## config.mk

```make
export PLATFORM = asap7
export DESIGN_NAME = piso_rr_scheduler
export DESIGN_NICKNAME = d
export VERILOG_FILES = /design/src/rtl/piso_rr_scheduler.sv
export SDC_FILE = /design/constraint.sdc
export NUM_CORES = 1
export LEC_CHECK = 0
export BUFFER_PORTS_ARGS = -buffer_cell BUFx2_ASAP7_75t_R
export CORE_ASPECT_RATIO = 1.5
export CORE_MARGIN = 1.5
export CORE_UTILIZATION = 47
export CORNER = BC
export DETAILED_ROUTE_END_ITERATION = 8
export PLACE_DENSITY = 0.77
export SKIP_LAST_GASP = 1
export SLEW_MARGIN = 40
export SYNTH_ARGS = -nofsm -noshare
export SYNTH_HDL_FRONTEND = slang
export SYNTH_SLANG_ARGS = --single-unit
```

## constraint.sdc

```tcl
# times in ps, capacitances in fF
create_clock -name clk -period 185 [get_ports clk]
set_clock_uncertainty 5 [all_clocks]
set_input_delay 37 -clock clk [delete_from_list [all_inputs] [get_ports clk]]
set_output_delay 37 -clock clk [all_outputs]
set_load 2 [all_outputs]
```

## src/rtl/piso_rr_scheduler.sv

```systemverilog
// rtl/piso_rr_scheduler.sv - round-robin arbitrated LSB-first parallel-to-serial shifter
module piso_rr_scheduler #(
  parameter int NUM_REQ = 4,
  parameter int WIDTH   = 4,
  parameter int ID_W    = (NUM_REQ > 1) ? $clog2(NUM_REQ) : 1
) (
  input  logic                     clk,
  input  logic                     reset,
  input  logic [NUM_REQ-1:0]       req_valid_i,
  input  logic [NUM_REQ*WIDTH-1:0] req_data_i,
  output logic [NUM_REQ-1:0]       req_ready_o,
  output logic                     serial_o,
  output logic                     valid_o,
  output logic                     sof_o,
  output logic                     eof_o,
  output logic [ID_W-1:0]          src_o,
  output logic                     busy_o
);

  localparam int CNT_W = $clog2(WIDTH);
  localparam logic [CNT_W-1:0] LAST = CNT_W'(WIDTH - 1);

  typedef enum logic {IDLE, SHIFT} state_t;

  state_t           state, state_nxt;
  logic [WIDTH-1:0] shreg;
  logic [CNT_W-1:0] cnt;
  logic [ID_W-1:0]  ptr;
  logic [ID_W-1:0]  src_q;
  logic [ID_W-1:0]  win;
  logic [ID_W-1:0]  ptr_nxt;
  logic             any_valid;
  logic             load_ok;
  logic             accept;
  int               idx;

  // Round-robin search starting at ptr; first valid requester wins.
  always_comb begin
    win       = '0;
    any_valid = 1'b0;
    idx       = 0;
    for (int i = 0; i < NUM_REQ; i++) begin
      idx = int'(ptr) + i;
      if (idx >= NUM_REQ) idx = idx - NUM_REQ;
      if (!any_valid && req_valid_i[idx]) begin
        any_valid = 1'b1;
        win       = idx[ID_W-1:0];
      end
    end
  end

  // Load window, grant and next-state decode (the eof cycle doubles as a load slot).
  always_comb begin
    load_ok     = (state == IDLE) || (cnt == LAST);
    accept      = load_ok && any_valid && !reset;
    req_ready_o = accept ? (NUM_REQ'(1) << win) : '0;
    ptr_nxt     = (win == ID_W'(NUM_REQ - 1)) ? '0 : win + 1'b1;
    state_nxt   = state;
    case (state)
      IDLE:    if (accept) state_nxt = SHIFT;
      SHIFT:   if (cnt == LAST && !accept) state_nxt = IDLE;
      default: state_nxt = IDLE;
    endcase
  end

  // State register, shifter, bit counter, source tag and pointer.
  always_ff @(posedge clk) begin
    if (reset) begin
      state <= IDLE;
      shreg <= '0;
      cnt   <= '0;
      src_q <= '0;
      ptr   <= '0;
    end else begin
      state <= state_nxt;
      if (accept) begin
        shreg <= req_data_i[win*WIDTH +: WIDTH];
        cnt   <= '0;
        src_q <= win;
        ptr   <= ptr_nxt;
      end else if (state == SHIFT) begin
        if (cnt == LAST) begin
          shreg <= '0;
          cnt   <= '0;
        end else begin
          shreg <= shreg >> 1;
          cnt   <= cnt + 1'b1;
        end
      end
    end
  end

  // Serial outputs decode straight from registered state; shreg is zero when idle.
  always_comb begin
    valid_o  = (state == SHIFT);
    busy_o   = valid_o;
    serial_o = shreg[0];
    sof_o    = valid_o && (cnt == '0);
    eof_o    = valid_o && (cnt == LAST);
    src_o    = src_q;
  end

endmodule
```

==> results of run 1 <==
## registers in the layout (all words and copies together), names as in the netlist
name	cells
shreg	4
busy_o	1
cnt	2
src_o	2
ptr	2
## worst paths after layout
kind | to | cells past startpoint
max | req_ready_o[1] | 5
min reg2reg | src_o[1]$_SDFFE_PP0P_ | 1
max reg2reg | shreg[2]$_SDFFE_PP0P_ | 6
min | busy_o$_SDFF_PP0_ | 2
## per-stage QoR
step	cell area [sq um]	util (%)	hold slack, ps	setup slack, ps
final	21.1	72.7	11.4	-32.7
after detailed placement	20.1	69.1	30.5	-14.0
after CTS	21.0	72.4	10.8	-31.5
after global placement	20.1	69.1	29.9	-13.3
after global routing	21.1	72.7	10.5	-35.1
after floorplan	14.4	-	26.7	1.27
## routing by layer
metal / part of all wire [%] / global-route usage [%] / routed length (um) / vias to the layer above
M7: 0 / 0 / 0 / -
M6: 0 / 0 / 0 / 0
M5: 4.8 / 2.99 / 17 / 0
M4: 5.7 / 1.39 / 20 / 19
M3: 57 / 13.7 / 201 / 47
M2: 32 / 9.83 / 113 / 722
M1: - / - / - / 554
## synth_stat cells, types with 2 or more instances
| cell | instances | area (sq um) |
|---|---|---|
| OAI22x1 | 5 | 0.729 |
| OA211x2 | 18 | 2.10 |
| OA21x2 | 5 | 0.510 |
| BUFx2 | 2 | 0.146 |
| AND3x1 | 8 | 0.700 |
| INVx1 | 12 | 0.525 |
| DFFHQNx1 | 11 | 3.21 |
| OAI21x1 | 3 | 0.350 |
| BUFx6f | 2 | 0.292 |
| AOI211x1 | 2 | 0.350 |
| OR3x1 | 3 | 0.262 |
| AND2x2 | 3 | 0.262 |
| NAND2x1 | 7 | 0.612 |
| AO211x2 | 3 | 0.700 |
| AOI21x1 | 3 | 0.350 |
| NOR2x1 | 3 | 0.262 |
| AO21x1 | 6 | 0.525 |
| BUFx3 | 3 | 0.262 |
| AO222x2 | 2 | 0.350 |
## power by group through the flow
stage / Sequential (mW) / Clock (mW) / Combinational (mW)
3_5_place_dp: 0.114 / 0 / 0.155
4_1_cts: 0.111 / 0.0585 / 0.166
2_1_floorplan: 0.113 / 0 / 0.105
3_3_place_gp: 0.113 / 0 / 0.152
5_1_grt: 0.112 / 0.0611 / 0.173
6_report: 0.112 / 0.0583 / 0.167
## what timing repair did
item / 4_1_cts / 5_1_grt
setup buffers: 6 / 0
pin swaps: 7 / 2
hold buffers: 0 / 0
setup endpoints to repair: 8 / 6
resized for setup: 7 / 3
## worst max-delay path: cells and delay by family (launching register included)
family,cells,cell delay (ps)
AO/OA/AOI/OAI,2,42
buffers and inverters,1,14
flip-flops,1,52
AND/OR/NAND/NOR,2,36
## area by class of cell
| class | instances | share of cell area, % |
|---|---|---|
| Clock buffer | 4 | 1.38 |
| Inverter | 13 | 2.97 |
| Multi-Input combinational cell | 83 | 47.2 |
| Sequential cell | 11 | 15.3 |
| Tap cell | 48 | 6.63 |
| Timing Repair Buffer | 68 | 26.5 |
## kinds of logic (layout without fill, tap and decap cells)
group | count (synthesis) | in the layout
xor+xnor | 3 | 3
buf+inv | 20 | 85
compound gates | 52 | 52
flops | 11 | 11
simple gates | 28 | 28
==> metrics, run 1 <==
total power 0.337 mW; adder-cell share of the synthesized area 0%; gr ovfl total 0; post-synth net total about 140; Setup TNS Final -130 ps; GRT Overall Usage 5.86%; hpwl dp 300 um; compound-gate portion of the synthesized area between 40% and 50%; failing checks setup timing; DR vias roughly 1300; TritonCTS clock tree done; pin count of the biggest net entering global routing 10; diode count 0; Hold Crit Class in2reg; syn_area_per_cell ~0.13 sq um; fin nets just over 200; IO Pins 33; Syn Inst Count 114; Final Cycle Share 118%; number of global-route vias before repair 1346; Post-Layout Cell Count 227; initial DRC count 16; worst-margin pin slew 38.4 ps; Synth Flop Type DFFHQNx1; WS Path Type reg2out; yosys warns 1; power per cell area 16000 mW/mm^2; Int Power 0.227 mW; Slew headroom 88.0%; min Tclk post-route between 200 and 250 ps; post-synthesis cell area 14.3 sq um; Max Cap Violations 0; register area share after synthesis about 22%; standard-cell rows 24; Max VDD drop 6040 uV; worst skew pair latency 29 ps; reg-to-reg startpoint ptr[1]$_SDFFE_PP0P_; DIE AREA 73.4 sq um; DR WL/cell between 1.5 and 2 um; Die Y 9.77 um; XOR/XNOR share of the synthesized area 3.46%; Placed Cells 217; Initial Util just under 50%; post-route setup slack -32.7 ps; Logic pwr share 49.7%; Critical path origin ptr[0]$_SDFFE_PP0P_; fmax 4590 MHz; Reg power frac 33.1%; IO Port Bufs 32; critical path cell sequence AND2x4 -> OA21x2 -> AO21x2 -> AND3x1 -> BUFx3; status complete, but fails checks; largest family of logic cells by synthesized area compound AO/OA/AOI/OAI gates; post-synthesis async set-or-reset flop share 0%; WL final 353 um; Residual DRC 0; DRT antenna net count 0; post-synthesis simple-gate area fraction 18.2%; area grow syn2layout 47.3%; H-tree Lvls 1; Die W approximately 7.5 um; core box area 29.0 sq um; Clock Path Buffers 2; global placement routability congestion 0.531; CP required 143 ps; Fin. Hold Viols 0; Worst setup SP type register; clock sinks 11; Leak 13.3 nW; crit-path max cell delay 52 ps; Max Transition Viols Final 0; vias per inst 5.91; Crit. End Element output pin; Worst Path Arrival 176 ps; Final Setup Violations 7; layout filler cell count 156; most frequent cells in the layout BUFx3, BUFx2, OA211x2; RSZ-0062 raised after global routing yes; CTS clk-pin slew, worst paths 15 ps; multi-input combinational cell area 9.97 sq um; Net Switching 0.110 mW; CTS buffer count 3; first-pass GRT wire length 572 um; Max FO, Critical Path 5; HP Start reset; FF+latch area 3.24 sq um; clock power share ~17%; Slowest cell on crit path DFFHQNx2; CTS root buf BUFx2; number of synthesized register bits 11; Netlist cell types 32; commonest non-fill, non-tap cell in the layout BUFx3; Reg2Reg Setup Slack -4 ps; share of layout cells above drive strength 1 65.4%; Switching Share between 30% and 40%; DRT Pass-1 Iters 3
No activity file was read; power rests on OpenSTA's default activity.
==> run 2, diff against run 1 <==
CORE_MARGIN = 2   (was 1.5)
==> run 2 against run 1 <==
The flow still finishes with violations (setup timing); non-clock buffer count unchanged; worst setup slack worse by 2.1 ps; final area is 0.21% higher; total power grew 0.75%; first-iteration DRC count grew 81%; register-to-register slack improved by 3 ps; flip-flop and latch count did not move; sequential share of layout area is essentially flat; die area up 25%; combinational power is essentially flat; critical path type unchanged; via count grew 1.4%.
==> metrics, run 2 (synthesized netlist as in run 1, its figures left out) <==
pin count of the biggest net entering global routing 10; GRT Overall Usage 5.05%; GRT Max-Usage Layer M3; Final Cycle Share 119%; Hold Crit Class in2reg; diode count 0; HP Start reset; Crit. End Element output pin; Leak 13.3 nW; Max FO, Critical Path 4; Max VDD drop approximately 5700 uV; first-pass GRT wire length 583 um; fin util 73.8%; Max Cap Violations 0; Reg2Reg Setup Slack -1 ps; Die W approximately 8.5 um; CTS clk-pin slew, worst paths about 15 ps; Post-Layout Cell Count 227; most frequent cells in the layout BUFx3, BUFx2, OA211x2; global placement routability congestion 0.554; Largest register FFs 4; layout filler cell count 163; share of layout cells above drive strength 1 65.4%; WHS Path Cells 2; Placed Cells 217; Slew headroom 91.2%; status complete, but fails checks; Fin. Hold Viols 0; DR WL/cell 1.69 um; H-tree Lvls 1; DRT Pass-1 Iters 4; clock sinks 11; CTS buffer count 3; worst-margin pin slew roughly 28 ps; standard-cell rows 24; R2R cell count 6; hpwl dp 323 um; Die Y 10.8 um; commonest non-fill, non-tap cell in the layout BUFx3; worst skew pair latency 30 ps; cts hold-fix bufs 0; multi-input combinational cell area about 10 sq um; WL final 384 um; M2 Resource Use GR 7.92%; Worst setup SP type register; DR vias between 1000 and 1500; Final Setup Violations 5; TritonCTS clock tree done; GRT M4 Usage 1.90%; area grow syn2layout 47.6%; reg-to-reg startpoint ptr[1]$_SDFFE_PP0P_; CP required around 140 ps; RSZ-0062 raised after global routing yes; IO Pins 33; fin nets 202; worst slack, placed -13.7 ps; WHS about 11 ps; Max Transition Viols Final 0; CTS root buf BUFx2; vias per inst ~6.0; fmax about 4600 MHz; core box area 28.7 sq um; Setup TNS Final -130 ps; power per cell area 16000 mW/mm^2; initial DRC count 29; WS Path Type reg2out; GR M3 Demand/Resource 11.4%; number of global-route vias before repair between 1000 and 1500; Worst Path Arrival 178 ps; DIE AREA 91.6 sq um; largest reg by FF count shreg; IO Port Bufs 32; Clock Path Buffers 2; Residual DRC 0; gr ovfl total 0; post-route setup slack -34.8 ps; min Tclk post-route 220 ps; FF+latch area 3.24 sq um; Initial Util 50.0%; failing checks setup timing; DRT antenna net count 0; capture point of the worst reg-to-reg path shreg[2]$_SDFFE_PP0P_; Hold Path End busy_o$_SDFF_PP0_
[run 2: cell count changes in the layout (fill, tap and decap cells not counted)]
cell,delta
BUFx3,-1
BUFx6f,+1
INVx3,-1
INVx2,+1
[run 2: how the worst max path moves through the flow]
stage / from / endpoint / slack, ps
floorplan: cnt[0]$_SDFFE_PP0P_ / req_ready_o[0] / 1
global placement: req_valid_i[1] / req_ready_o[2] / -12
global route: ptr[1]$_SDFFE_PP0P_ / req_ready_o[1] / -38
finish: ptr[1]$_SDFFE_PP0P_ / req_ready_o[1] / -35
detailed placement: req_valid_i[1] / req_ready_o[0] / -14
CTS: ptr[1]$_SDFFE_PP0P_ / req_ready_o[1] / -33
[run 2: area by class of cell]
cell class,count,share of cell area (%)
clock buffer,4,1.38
multi-input combinational,83,47.1
timing repair buffer,68,26.7
inverter,13,2.89
tap,48,6.61
sequential,11,15.3
[run 2: layer usage]
layer / vias to the layer above / wire length (um) / part of all wire (%)
M7: - / 0 / 0
M6: 0 / 0 / 0
M5: 0 / 28 / 7.3
M4: 21 / 30 / 7.8
M3: 64 / 209 / 54
M2: 721 / 115 / 30
M1: 555 / - / -
[run 2: where the power goes]
group          internal, mW  switching [mW]
clock network        0.0287          0.0314
logic                0.0968          0.0718
registers             0.102         0.00863
total                 0.228           0.112
[run 2: worst max-delay path, cell delays in order, from the launching register on]
cell      delay [ps]
DFFHQNx2          51
INVx2             14
BUFx3             15
AND2x4            13
AO21x2            18
AND3x1            20
BUFx3             15
[run 2: stage by stage]
stage	cell area (sq um)	power (mW)
after floorplan	14.4	0.218
after global placement	20.1	0.267
after detailed placement	20.1	0.269
after CTS	21.0	0.336
after global routing	21.2	0.350
final	21.2	0.340
[run 2: repair_timing]
item	4_1_cts	5_1_grt
setup buffers	6	0
gates resized for setup	5	4
setup endpoints to repair	6	6
pin swaps	5	2
==> run 3, diff against run 2 <==
GPL_TIMING_DRIVEN = 0   (was not set)
==> run 3 against run 2 <==
The run still ends with setup timing unresolved; total power down 4.7%; cell count down 7.9%; critical path type unchanged; core utilization down 4.5 points; register-to-register slack worse by 4 ps; routed wire length down 12%; critical path depth down 1; hold slack better by 3.3 ps; final area down 6.1%; sequential power about the same; largest power group unchanged; first-iteration DRC count down 55%; sequential share of layout area up 0.99 points.
==> metrics, run 3 (synthesized netlist as in run 1, its figures left out) <==
Net Switching around 0.11 mW; DRT antenna net count 0; IO Pins 33; gr ovfl total 0; Worst Path Arrival 181 ps; hpwl dp roughly 280 um; first-pass GRT wire length roughly 540 um; Worst setup SP type register; WS Path Type reg2out; clock sinks 11; IO Port Bufs 29; number of global-route vias before repair 1209; most frequent cells in the layout BUFx2, BUFx3, OA211x2; failing checks setup timing; standard-cell rows 24; Initial Util 50.0%; fmax 4490 MHz; worst-margin pin slew 49.3 ps; DIE AREA 91.6 sq um; CTS root buf BUFx2; post-route setup slack -37.8 ps; area grow syn2layout 38.6%; Max Cap Violations 0; status complete, but fails checks; commonest non-fill, non-tap cell in the layout BUFx2; largest reg by FF count shreg; Clock Path Buffers 2; Int Power 0.216 mW; Switching Share 33.2%; Slew headroom around 85%; diode count 0; RSZ-0062 raised after global routing yes; Largest register FFs 4; DR WL/cell between 1.5 and 2 um; Leak about 12 nW; global placement routability congestion 0.533; Residual DRC 0; Post-Layout Cell Count 209; power per cell area 16300 mW/mm^2; CP required 143 ps; Slowest cell on crit path DFFHQNx2; initial DRC count 13; min Tclk post-route between 200 and 250 ps; WL final 338 um; TritonCTS clock tree done; clock power share around 18%; fin nets approximately 180; vias per inst 5.95; core box area between 20 and 30 sq um; Max VDD drop 6510 uV; crit-path max cell delay 54 ps; CTS buffer count 3; Placed Cells 191; GRT Overall Usage 4.51%; Top delay family on crit path flip-flops; Max Transition Viols Final 0; critical path cell sequence INVx3 -> AO211x2 -> AO21x2 -> AND3x1 -> BUFx3; worst slack, placed -20.1 ps; DRT Pass-1 Iters 4; share of layout cells above drive strength 1 62.7%; Fin. Hold Viols 0; Logic pwr share 48.1%; CTS clk-pin slew, worst paths between 15 and 20 ps; Final Cycle Share 120%; DR vias 1243; CP bufs+invs 2; Max FO, Critical Path 5; cts hold-fix bufs 0; pin count of the biggest net entering global routing 10; Crit. End Element output pin; Hold Crit Class in2reg; H-tree Lvls 1; worst skew pair latency slightly below 30 ps; Die W ~8.5 um; Die Y 10.8 um; Final Setup Violations 8; Reg power frac 33.9%
run 3: cell types whose count changed in the layout (fill, tap and decap cells not counted):
| cell | change |
|---|---|
| BUFx3 | -19 |
| NAND2x1 | -2 |
| NAND2x2 | +2 |
| AND3x1 | -1 |
| AND3x4 | +1 |
| AO21x1 | +1 |
| AO21x2 | -1 |
| BUFx6f | +1 |
| INVx2 | -1 |
| INVx3 | +1 |
run 3: through the flow:
step / hold WS [ps] / power, mW / util (%) / setup TNS (ps) / instance area, sq um
after floorplan: 26.7 / 0.218 / - / 0 / 14.4
after global placement: 30.0 / 0.242 / 62.5 / -86.0 / 17.9
after detailed placement: 30.8 / 0.243 / 62.5 / -94.8 / 17.9
after CTS: 13.0 / 0.320 / 68.0 / -159 / 19.5
after global routing: 14.1 / 0.334 / 69.3 / -179 / 19.9
final: 14.3 / 0.324 / 69.3 / -149 / 19.9
run 3: final timing paths:
check | startpoint | to | slack [ps] | cells after the start
worst max-delay path | ptr[1]$_SDFFE_PP0P_ | req_ready_o[1] | -38 | 5
worst min-delay path | reset | busy_o$_SDFF_PP0_ | 14 | 2
worst max register to register | ptr[1]$_SDFFE_PP0P_ | shreg[2]$_SDFFE_PP0P_ | -5 | 6
worst min register to register | src_o[1]$_SDFFE_PP0P_ | src_o[1]$_SDFFE_PP0P_ | 31 | 1
run 3: what timing repair did:
action                                  in CTS  in global routing
endpoints found under the hold margin        0                  0
endpoints found under the setup margin       6                  8
cloned                                       0                  0
gates resized for setup                     11                  3
setup buffers                               11                  5
pin swaps                                    5                  2
run 3: per-layer routing:
layer | global-route usage [%] | wire [um] | up-vias | part of all wire (%)
M4 | 1.72 | 29 | 20 | 8.6
M2 | 7.52 | 106 | 650 | 31
M5 | 2.10 | 17 | 0 | 5.0
M3 | 10.3 | 186 | 55 | 55
M1 | - | - | 518 | -
M7 | 0 | 0 | - | 0
M6 | 0 | 0 | 0 | 0
run 3: power groups by stage:
stage | sequential (mW) | combinational [mW] | clock [mW]
after floorplan | 0.113 | 0.105 | 0
after global placement | 0.114 | 0.128 | 0
after detailed placement | 0.114 | 0.130 | 0
after CTS | 0.110 | 0.152 | 0.0585
after global routing | 0.110 | 0.162 | 0.0613
final | 0.110 | 0.156 | 0.0583
run 3: area by class of cell:
| cell class | instances | area [sq um] |
|---|---|---|
| Multi-Input combinational cell | 83 | 10.2 |
| Fill cell | 161 | 8.81 |
| Timing Repair Buffer | 44 | 3.53 |
| Sequential cell | 11 | 3.24 |
| Tap cell | 48 | 1.40 |
| Inverter | 13 | 0.627 |
| Buffer | 6 | 0.612 |
| Clock buffer | 4 | 0.292 |
